`src/rtl/global_parameters.sv`:
```
// Global parameter package shared by the path-history slice.
// Provides the default history geometry (entry count, hash width), the
// checkpoint and fold defaults, and a packed type for one full history.
package global_parameters;

  localparam int PATH_HISTORY_NUM_ENTRIES = 4;
  localparam int PATH_HISTORY_HASH_WIDTH  = 4;
  localparam int PATH_HISTORY_CKPT_DEPTH  = 8;
  localparam int PATH_HISTORY_FOLD_WIDTH  = 12;

  // One history snapshot at the default geometry; index 0 is the newest hash.
  typedef logic [PATH_HISTORY_NUM_ENTRIES-1:0][PATH_HISTORY_HASH_WIDTH-1:0] path_history_t;

endpackage

```
`src/rtl/path_history_ckpt_buffer.sv`:
```
// Checkpoint ring buffer for the speculative path history.
// Holds DEPTH history snapshots and tracks the live window with head/tail
// pointers that carry an extra wrap bit, so full and empty stay distinct.
// Ports:
//   clk, rst       clock, synchronous active-high reset
//   alloc          request a new checkpoint holding snapshot
//   snapshot       history captured on an accepted allocation
//   retire         free the oldest live checkpoint
//   recover        roll tail back to just past recover_tag
//   recover_tag    checkpoint being restored
//   ready          a slot is free (registered state only)
//   tag            slot the next accepted allocation receives
//   count          number of live checkpoints
//   recover_data   snapshot stored at recover_tag
module path_history_ckpt_buffer #(
  parameter int DEPTH      = 8,
  parameter int DATA_WIDTH = 16
) (
  input  logic                       clk,
  input  logic                       rst,
  input  logic                       alloc,
  input  logic [DATA_WIDTH-1:0]      snapshot,
  input  logic                       retire,
  input  logic                       recover,
  input  logic [$clog2(DEPTH)-1:0]   recover_tag,
  output logic                       ready,
  output logic [$clog2(DEPTH)-1:0]   tag,
  output logic [$clog2(DEPTH):0]     count,
  output logic [DATA_WIDTH-1:0]      recover_data
);

  localparam int TW = $clog2(DEPTH);
  localparam logic [TW:0] FULL = (TW + 1)'(DEPTH);
  localparam logic [TW:0] ONE  = (TW + 1)'(1);

  logic [TW:0]           head;
  logic [TW:0]           tail;
  logic [DATA_WIDTH-1:0] mem [DEPTH];
  logic [TW-1:0]         recover_offset;
  logic [TW:0]           recover_tail;
  logic                  do_alloc;
  logic                  do_retire;

  // With a wrap bit on each pointer the plain difference is the occupancy.
  assign count = tail - head;
  assign ready = (count != FULL);
  assign tag   = tail[TW-1:0];

  assign do_alloc  = alloc && ready && !recover && !rst;
  assign do_retire = retire && (count != '0);

  // Rebuild the wrap bit for the new tail by walking forward from head:
  // recover_tag sits recover_offset slots past head, and stays live.
  assign recover_offset = recover_tag - head[TW-1:0];
  assign recover_tail   = head + {1'b0, recover_offset} + ONE;

  // NOTE: sequential state is written with non-blocking assignments only, so
  // every flop samples the pre-edge values regardless of statement order.
  always_ff @(posedge clk) begin
    if (rst) begin
      head <= '0;
      tail <= '0;
    end else begin
      if (do_retire) head <= head + ONE;
      if (recover)        tail <= recover_tail;
      else if (do_alloc)  tail <= tail + ONE;
    end
  end

  // NOTE: the snapshot array has no reset; occupancy is tracked purely by the
  // pointers, so stale contents are never observable and the array can map
  // onto plain RAM.
  always_ff @(posedge clk) begin
    if (do_alloc) mem[tail[TW-1:0]] <= snapshot;
  end

  assign recover_data = mem[recover_tag];

endmodule

```
`src/rtl/speculative_path_history.sv`:
```
// Speculative path history with checkpoint/recover support.
// Keeps a shift register of PC hashes (index 0 newest), snapshots it into a
// checkpoint buffer on request, restores it on misprediction recovery and
// exposes an XOR-folded compression of the whole history.
// Ports:
//   clk, rst                          clock, synchronous active-high reset
//   update_valid, new_pc_hash         shift a new hash into the history
//   ckpt_alloc, ckpt_ready, ckpt_tag  checkpoint allocation handshake
//   retire_valid                      free the oldest checkpoint
//   recover_valid, recover_tag        restore history from a checkpoint
//   recover_hash_valid, recover_hash  corrected-path hash shifted after restore
//   path_history_out                  current speculative history
//   folded_history_out                XOR fold of path_history_out
//   ckpt_count                        number of live checkpoints
module speculative_path_history
  import global_parameters::*;
#(
  parameter int NUM_ENTRIES = PATH_HISTORY_NUM_ENTRIES,
  parameter int HASH_WIDTH  = PATH_HISTORY_HASH_WIDTH,
  parameter int CKPT_DEPTH  = 8,
  parameter int FOLD_WIDTH  = 12
) (
  input  logic                                  clk,
  input  logic                                  rst,
  input  logic                                  update_valid,
  input  logic [HASH_WIDTH-1:0]                 new_pc_hash,
  input  logic                                  ckpt_alloc,
  output logic                                  ckpt_ready,
  output logic [$clog2(CKPT_DEPTH)-1:0]         ckpt_tag,
  input  logic                                  retire_valid,
  input  logic                                  recover_valid,
  input  logic [$clog2(CKPT_DEPTH)-1:0]         recover_tag,
  input  logic                                  recover_hash_valid,
  input  logic [HASH_WIDTH-1:0]                 recover_hash,
  output logic [NUM_ENTRIES-1:0][HASH_WIDTH-1:0] path_history_out,
  output logic [FOLD_WIDTH-1:0]                 folded_history_out,
  output logic [$clog2(CKPT_DEPTH):0]           ckpt_count
);

  localparam int TOTAL_WIDTH = NUM_ENTRIES * HASH_WIDTH;
  localparam int NUM_CHUNKS  = (TOTAL_WIDTH + FOLD_WIDTH - 1) / FOLD_WIDTH;
  localparam int PAD_WIDTH   = NUM_CHUNKS * FOLD_WIDTH;

  logic [NUM_ENTRIES-1:0][HASH_WIDTH-1:0] history;
  logic [NUM_ENTRIES-1:0][HASH_WIDTH-1:0] history_next;
  logic [NUM_ENTRIES-1:0][HASH_WIDTH-1:0] restored;
  logic [TOTAL_WIDTH-1:0]                 restored_flat;
  logic [PAD_WIDTH-1:0]                   padded;
  logic [FOLD_WIDTH-1:0]                  fold;

  path_history_ckpt_buffer #(
    .DEPTH      (CKPT_DEPTH),
    .DATA_WIDTH (TOTAL_WIDTH)
  ) u_ckpt (
    .clk          (clk),
    .rst          (rst),
    .alloc        (ckpt_alloc),
    .snapshot     (history),
    .retire       (retire_valid),
    .recover      (recover_valid),
    .recover_tag  (recover_tag),
    .ready        (ckpt_ready),
    .tag          (ckpt_tag),
    .count        (ckpt_count),
    .recover_data (restored_flat)
  );

  assign restored = restored_flat;

  // Recovery wins outright: the same-cycle speculative update belongs to the
  // squashed path and is dropped.
  // NOTE: each always_comb output gets a default first, so no path can leave
  // it unassigned and infer a latch.
  always_comb begin
    history_next = history;
    if (recover_valid) begin
      if (recover_hash_valid) history_next = {restored[NUM_ENTRIES-2:0], recover_hash};
      else                    history_next = restored;
    end else if (update_valid) begin
      history_next = {history[NUM_ENTRIES-2:0], new_pc_hash};
    end
  end

  always_ff @(posedge clk) begin
    if (rst) history <= '0;
    else     history <= history_next;
  end

  // Zero-pad the flattened history up to a whole number of chunks, then XOR
  // the chunks together.
  always_comb begin
    padded = '0;
    padded[TOTAL_WIDTH-1:0] = history;
    fold = '0;
    for (int i = 0; i < NUM_CHUNKS; i++) fold ^= padded[i*FOLD_WIDTH +: FOLD_WIDTH];
  end

  assign path_history_out   = history;
  assign folded_history_out = fold;

endmodule

```
`config.mk`:
```
export PLATFORM = asap7
export DESIGN_NAME = speculative_path_history
export DESIGN_NICKNAME = d
export VERILOG_FILES = /design/src/rtl/global_parameters.sv /design/src/rtl/path_history_ckpt_buffer.sv /design/src/rtl/speculative_path_history.sv
export SDC_FILE = /design/constraint.sdc
export NUM_CORES = 1
export LEC_CHECK = 0
export BUFFER_PORTS_ARGS = -buffer_cell BUFx3_ASAP7_75t_R
export CORE_MARGIN = 1
export CORE_UTILIZATION = 55
export CORNER = WC
export DETAILED_ROUTE_END_ITERATION = 8
export PLACE_DENSITY = 0.75
export SYNTH_ARGS = -nofsm -noshare
export SYNTH_HDL_FRONTEND = slang
export SYNTH_SLANG_ARGS = --single-unit
export TNS_END_PERCENT = 100
```
`constraint.sdc`:
```
# times in ps, capacitances in fF
create_clock -name clk -period 640 [get_ports clk]
set_input_delay 32 -clock clk [delete_from_list [all_inputs] [get_ports clk]]
set_output_delay 32 -clock clk [all_outputs]
set_load 3 [all_outputs]
```
==> run_results.csv, run 1 <==
group,metric,value,unit
sta,fin_crit_sh,96.3,%
power,power_density,6430,mW/mm2
synthesis,synth_top_area_share,37.8,%
clock_network,h-tree-depth,4,
die,core.rowCount,53,
status,outcome,"complete, no violations",
route,first_pass_iters,6,
synthesis,ys_warn_count,1,
cells_and_area,diodes,0,
worst_setup_path,start_kind,"flip-flop",
place,place_congestion,0.566,
sta,rsz0062_at_grt,"no",
clock_network,clk-insertion-delay-late,126,ps
die,ioPinCount,54,
place,numPortBuffers,53,
cells_and_area,seq_area,44.3,um2
sta,maxSlewHeadroom,28.0,%
place,hpwlAfterDp,1.62,mm
clock_network,cts_buffers,17,
clock_network,cts_tree,"done",
sta,finalHoldViolations,0,
worst_setup_path,cp-end-kind,"output port",
cells_and_area,finalNetCount,950,
sta,drv_slew,0,
worst_setup_path,worstSetupPathType,"reg2out",
grt,grt.total_usage,10.6,%
cells_and_area,multi_input_area,60.3,um2
worst_setup_path,arrival,584,ps
die,die-area,275,um2
worst_setup_path,critPathMaxFanout,5,
clock_network,clockBufferDepth,2,
synthesis,syn-mean-instance-area,0.126,um2
synthesis,syn_area,117,um2
die,fp.dieW,16.6,um
die,die_y,16.6,um
synthesis,syn_nets,946,
synthesis,ys_ff_latch,152,
sta,tns,0,ps
grt,grt_pass1_vias,7134,
sta,skew,8.02,ps
route,drc,0,
route,m2Wirelength,966,um
route,wl_m3,1.17,mm
power,p_leak,1570,nW
grt,grt_overflow,0,
route,vias,7919,
grt,grt_pass1_wl,3.72,mm
clock_network,cts_sinks,152,
sta,setup_violations,0,
grt,grt_max_degree,54,
synthesis,async_flop_share,0,%
cells_and_area,n_fill_cell,1111,
synthesis,synth.distinct_cells,32,
worst_hold_path,hp-class,"in2reg",
worst_setup_path,required,608,ps
sta,max_slew.worst_pin.slew,230,ps
synthesis,synthTopCellsByCount,"152 x DFFHQNx1, 127 x NAND2x1, 108 x AND2x2",
synthesis,synth_area_leaders,"DFFHQNx1 38%, NAND2x1 9.5%, OA211x2 8.6%",
die,core,208,um2
route,dr_wl_m4,207,um
synthesis,ys_seq_area_share,37.8,%
synthesis,syn_inst,926,
run,maxCapViolations,0,
cells_and_area,syn_to_final_growth,5.91,%
route,ant_nets,0,
power,irDropWorstVdd,1870,uV
synthesis,yosys.area.top_type,"DFFHQNx1",
sta,layout_min_cycle_time,616,ps
synthesis,ys.flop_type,"DFFHQNx1",
sta,fmax,1620,MHz
route,viasPerCell,7.56,
route,wl_per_cell,2.29,um
clock_network,clkSlewWorstSetupHoldPaths,23,ps
die,initial_core_util,56.4,%
route,drt_iter0_drc,210,
cells_and_area,layout-drive-gt1-share,41.5,%
synthesis,yosysMostFrequentCell,"DFFHQNx1",
clock_network,cts_root_buffer,"BUFx4",
cells_and_area,utilization,59.7,%
sta,worst_hold_slack,9.37,ps
route,drt-total-wl,2.40,mm
==> worst paths after layout <==
check,start,end,slack (ps),cells after the start
max reg2reg,u_ckpt.head[0],u_ckpt.mem[1][7],47,11
min reg2reg,u_ckpt.mem[0][12],u_ckpt.mem[0][12],77,1
min,new_pc_hash[1],path_history_out[1],9,4
max,u_ckpt.head[0],ckpt_ready,24,9
==> per-stage QoR <==
step                      cells  power [mW]  setup slack, ps  area [um2]
after floorplan             926       0.560             43.8         117
after global placement     1009       0.583             73.1         118
after detailed placement   1009       0.585             61.6         118
after CTS                  1046       0.796             7.85         124
after global routing       1048       0.819             2.68         124
final                      1048       0.797             23.8         124
==> cells by family (layout without fill, tap and decap cells) <==
group	Yosys count	count (layout)	share of synthesized area [%]
xor gates and xnor gates	15	15	2.09
adders and majority gates	2	2	0.349
DFF	152	152	37.8
AOI/OAI and AO/OA	269	269	26.0
and+or+nand+nor	303	303	23.0
buffers and inverters	185	201	10.7
==> area by class of cell <==
| class | count | area share (%) |
|---|---|---|
| multi-input combinational | 589 | 48.6 |
| tap | 106 | 2.49 |
| timing repair buffer | 79 | 5.50 |
| clock buffer | 27 | 4.17 |
| sequential | 152 | 35.7 |
| inverter | 91 | 3.23 |
| clock inverter | 4 | 0.235 |
==> metal layers <==
layer  part of all wire [%]  track usage [%]  up-vias
M7                        0                0        -
M6                        0                0        0
M5                      2.2             2.43        0
M4                      8.6             2.83       52
M3                       49             21.2      442
M2                       40             25.4     4369
M1                        -                -     3056
==> cell usage in the layout (no fill, tap or decap), types with 21 or more instances in the layout <==
| cell | netlist | final |
|---|---|---|
| NAND2x1 | 127 | 127 |
| OA21x2 | 56 | 56 |
| DFFHQNx1 | 152 | 152 |
| OA211x2 | 86 | 86 |
| INVx1 | 89 | 89 |
| AOI21x1 | 81 | 81 |
| AO21x1 | 21 | 21 |
| OR3x1 | 35 | 34 |
| BUFx3 | 14 | 58 |
| AND2x2 | 108 | 108 |
| BUFx2 | 67 | 21 |
==> sequential cells by signal (all words and copies together) (netlist names) <==
| register | count |
|---|---|
| path_history_out | 16 |
| u_ckpt.head | 4 |
| u_ckpt.tail | 4 |
| u_ckpt.mem | 128 |
==> power breakdown <==
part	total [mW]	switching (mW)	leakage, nW	internal, mW
sequential	0.383	0.0415	474	0.341
combinational	0.198	0.0875	988	0.110
clock	0.216	0.0841	110	0.132
total	0.797	0.213	1570	0.583
==> worst max-delay path, cell delays in order (launching register included) <==
cell and delay [ps]:
DFFHQNx1 89, INVx1 33, NAND2x1 29, FAx1 38, XNOR2x1 47, XNOR2x1 40, OR3x2 68, BUFx2 44
OR2x2 39, BUFx3 32
==> timing repair <==
item / in CTS / in global routing
hold buffers: 6 / 0
endpoints found under the setup margin: 1 / 1
hold endpoints to repair: 12 / 0
resized for setup: 1 / 0
pin swaps: 0 / 1
setup buffers: 0 / 2
No activity file was read; power rests on OpenSTA's default activity.
==> inputs of run 2 (changes only) <==
--- a/config.mk
+++ b/config.mk
@@ -11,2 +11,3 @@
 export CORNER = WC
+export CTS_BUF_LIST = BUFx4_ASAP7_75t_R
 export DETAILED_ROUTE_END_ITERATION = 8
==> constraint.sdc (replaced) <==
# times in ps, capacitances in fF
create_clock -name clk -period 640 [get_ports clk]
set_input_delay 128 -clock clk [delete_from_list [all_inputs] [get_ports clk]]
set_output_delay 128 -clock clk [all_outputs]
set_load 3 [all_outputs]
==> run 2 against run 1 <==
Against the previous run:
- wire length down 1.5%
- final cell count up 0.48%
- non-clock buffer count up 4
- utilization up 0.34 points
- clock skew up 2.0 ps
- global-route usage down 0.16 points
- first-iteration DRC count down 15%
- power down 8.0%
- die area unchanged
==> run_results.csv, run 2 (same netlist as run 1, synthesis figures left out) <==
group,metric,value,unit
status,outcome,"complete, no violations",
clock_network,h-tree-depth,4,
route,drt-total-wl,2.37,mm
die,core.rowCount,53,
route,first_pass_iters,4,
sta,fmax,1590,MHz
cells_and_area,largest_reg_flops,128,
die,die-area,275,um2
power,irDropWorstVdd,1940,uV
cells_and_area,finalNetCount,954,
sta,skew,10.0,ps
clock_network,clockBufferDepth,2,
clock_network,clk-insertion-delay-late,117,ps
worst_setup_path,r2r_slack,43,ps
power,power_density,5880,mW/mm2
sta,finalHoldViolations,0,
worst_hold_path,hp-class,"in2reg",
cells_and_area,layout.cells.most_common,"DFFHQNx1",
power,switchingPower,0.230,mW
power,internal_power,0.502,mW
clock_network,cts_buffers,17,
sta,layout_min_cycle_time,627,ps
clock_network,cts_tree,"done",
route,wl_per_cell,2.25,um
place,placed_area,119,um2
die,fp.dieW,16.6,um
die,core,208,um2
cells_and_area,diodes,0,
sta,max_slew.worst_pin.slew,237,ps
clock_network,cts_root_buffer,"BUFx4",
route,m2Wirelength,974,um
worst_hold_path,hold_depth,2,
route,top_layer,"M5",
worst_hold_path,hp-start,"rst",
power,p_comb_share,27.4,%
grt,grt_overflow,0,
cells_and_area,layout_common_cells,"152 x DFFHQNx1, 126 x NAND2x1, 108 x AND2x2",
worst_setup_path,arrival,499,ps
sta,maxSlewHeadroom,26.0,%
worst_setup_path,r2r_end,"u_ckpt.mem[6][7]",
clock_network,cts_sinks,152,
worst_setup_path,start_kind,"flip-flop",
route,drc,0,
power,p_seq_share,51.8,%
worst_setup_path,worstSetupPathType,"reg2out",
sta,drv_slew,0,
sta,fin_crit_sh,98.0,%
die,ioPinCount,54,
cells_and_area,layout-drive-gt1-share,42.0,%
power,p_leak,1540,nW
route,vias,7875,
clock_network,clkSlewWorstSetupHoldPaths,44,ps
worst_setup_path,r2r-start,"u_ckpt.tail[1]",
power,netSwitchingFraction,31.3,%
worst_setup_path,required,512,ps
power,p_clk_share,20.8,%
route,dr_wl_m4,195,um
die,die_y,16.6,um
worst_setup_path,reg2regPathDepth,9,
sta,setup_violations,0,
die,initial_core_util,56.4,%
sta,rsz0062_at_grt,"yes",
route,wl_m3,1.16,mm
worst_setup_path,cp-end-kind,"output port",
route,drt_iter0_drc,178,
place,numPortBuffers,53,
place,place_congestion,0.552,
grt,grt.total_usage,10.5,%
cells_and_area,design_area,125,um2
route,viasPerCell,7.48,
route,ant_nets,0,
sta,worst_hold_slack,49.5,ps
grt,grt_max_degree,51,
grt,grt_pass1_vias,7200,
grt,grt_pass1_wl,3.70,mm
run,maxCapViolations,0,
worst_hold_path,hold_path_end,"path_history_out[13]",
cells_and_area,syn_to_final_growth,6.52,%
place,hpwlAfterDp,1.63,mm
worst_setup_path,critPathMaxFanout,10,
==> run 2: final cells by class <==
cell class              instances  area (um2)
repair buffers                 83        7.39
multi-input cells             589        60.4
inverters                      91        4.02
fillers                      1108        83.1
clock buffers                  17        1.74
well taps                     106        3.09
flip-flops and latches        152        44.3
clock inverters                15        3.81
==> run 2: worst max-delay path, stage by stage, from the launching register on <==
cell and delay, ps:
DFFHQNx1 104, BUFx3 53, OA211x2 62, AO221x1 47, XOR2x2 48, OR2x2 40
BUFx6f 28
==> run 2: power groups by stage <==
stage | sequential, mW | combinational, mW | clock, mW
CTS | 0.380 | 0.198 | 0.153
finish | 0.380 | 0.201 | 0.153
floorplan | 0.380 | 0.180 | 0
detailed placement | 0.390 | 0.195 | 0
global route | 0.384 | 0.210 | 0.160
global placement | 0.390 | 0.193 | 0
==> run 2: worst max path at each step <==
stage	startpoint	to	slack (ps)	depth (start not counted)
3_3_place_gp	u_ckpt.head[0]	u_ckpt.mem[7][5]	47	10
2_1_floorplan	u_ckpt.head[1]	u_ckpt.mem[4][11]	44	10
3_5_place_dp	u_ckpt.head[0]	u_ckpt.mem[7][4]	38	10
6_report	u_ckpt.tail[0]	ckpt_ready	13	6
5_1_grt	u_ckpt.head[0]	ckpt_ready	-10	8
4_1_cts	u_ckpt.head[0]	ckpt_ready	5	8
==> run 2: stage by stage <==
stage,util [%],total power [mW],worst slack (ps),std cells,setup TNS (ps)
floorplan,-,0.560,43.8,926,0
global placement,57.1,0.583,46.9,1016,0
detailed placement,57.1,0.585,38.0,1016,0
CTS,59.9,0.731,4.66,1051,0
global route,60.0,0.754,-9.75,1053,-9.75
finish,60.0,0.733,12.8,1053,0
==> run 2: what timing repair did <==
action,CTS,global route
hold buffers,0,0
endpoints found under the hold margin,0,0
resized for setup,2,3
pin swaps,2,4
setup buffers,3,2
endpoints found under the setup margin,2,1
==> run 2: routing by layer <==
| layer | GRT usage (%) | vias to the layer above |
|---|---|---|
| M1 | - | 3062 |
| M2 | 25.4 | 4397 |
| M3 | 21.1 | 375 |
| M4 | 2.55 | 41 |
| M5 | 1.94 | 0 |
| M6 | 0 | 0 |
| M7 | 0 | - |
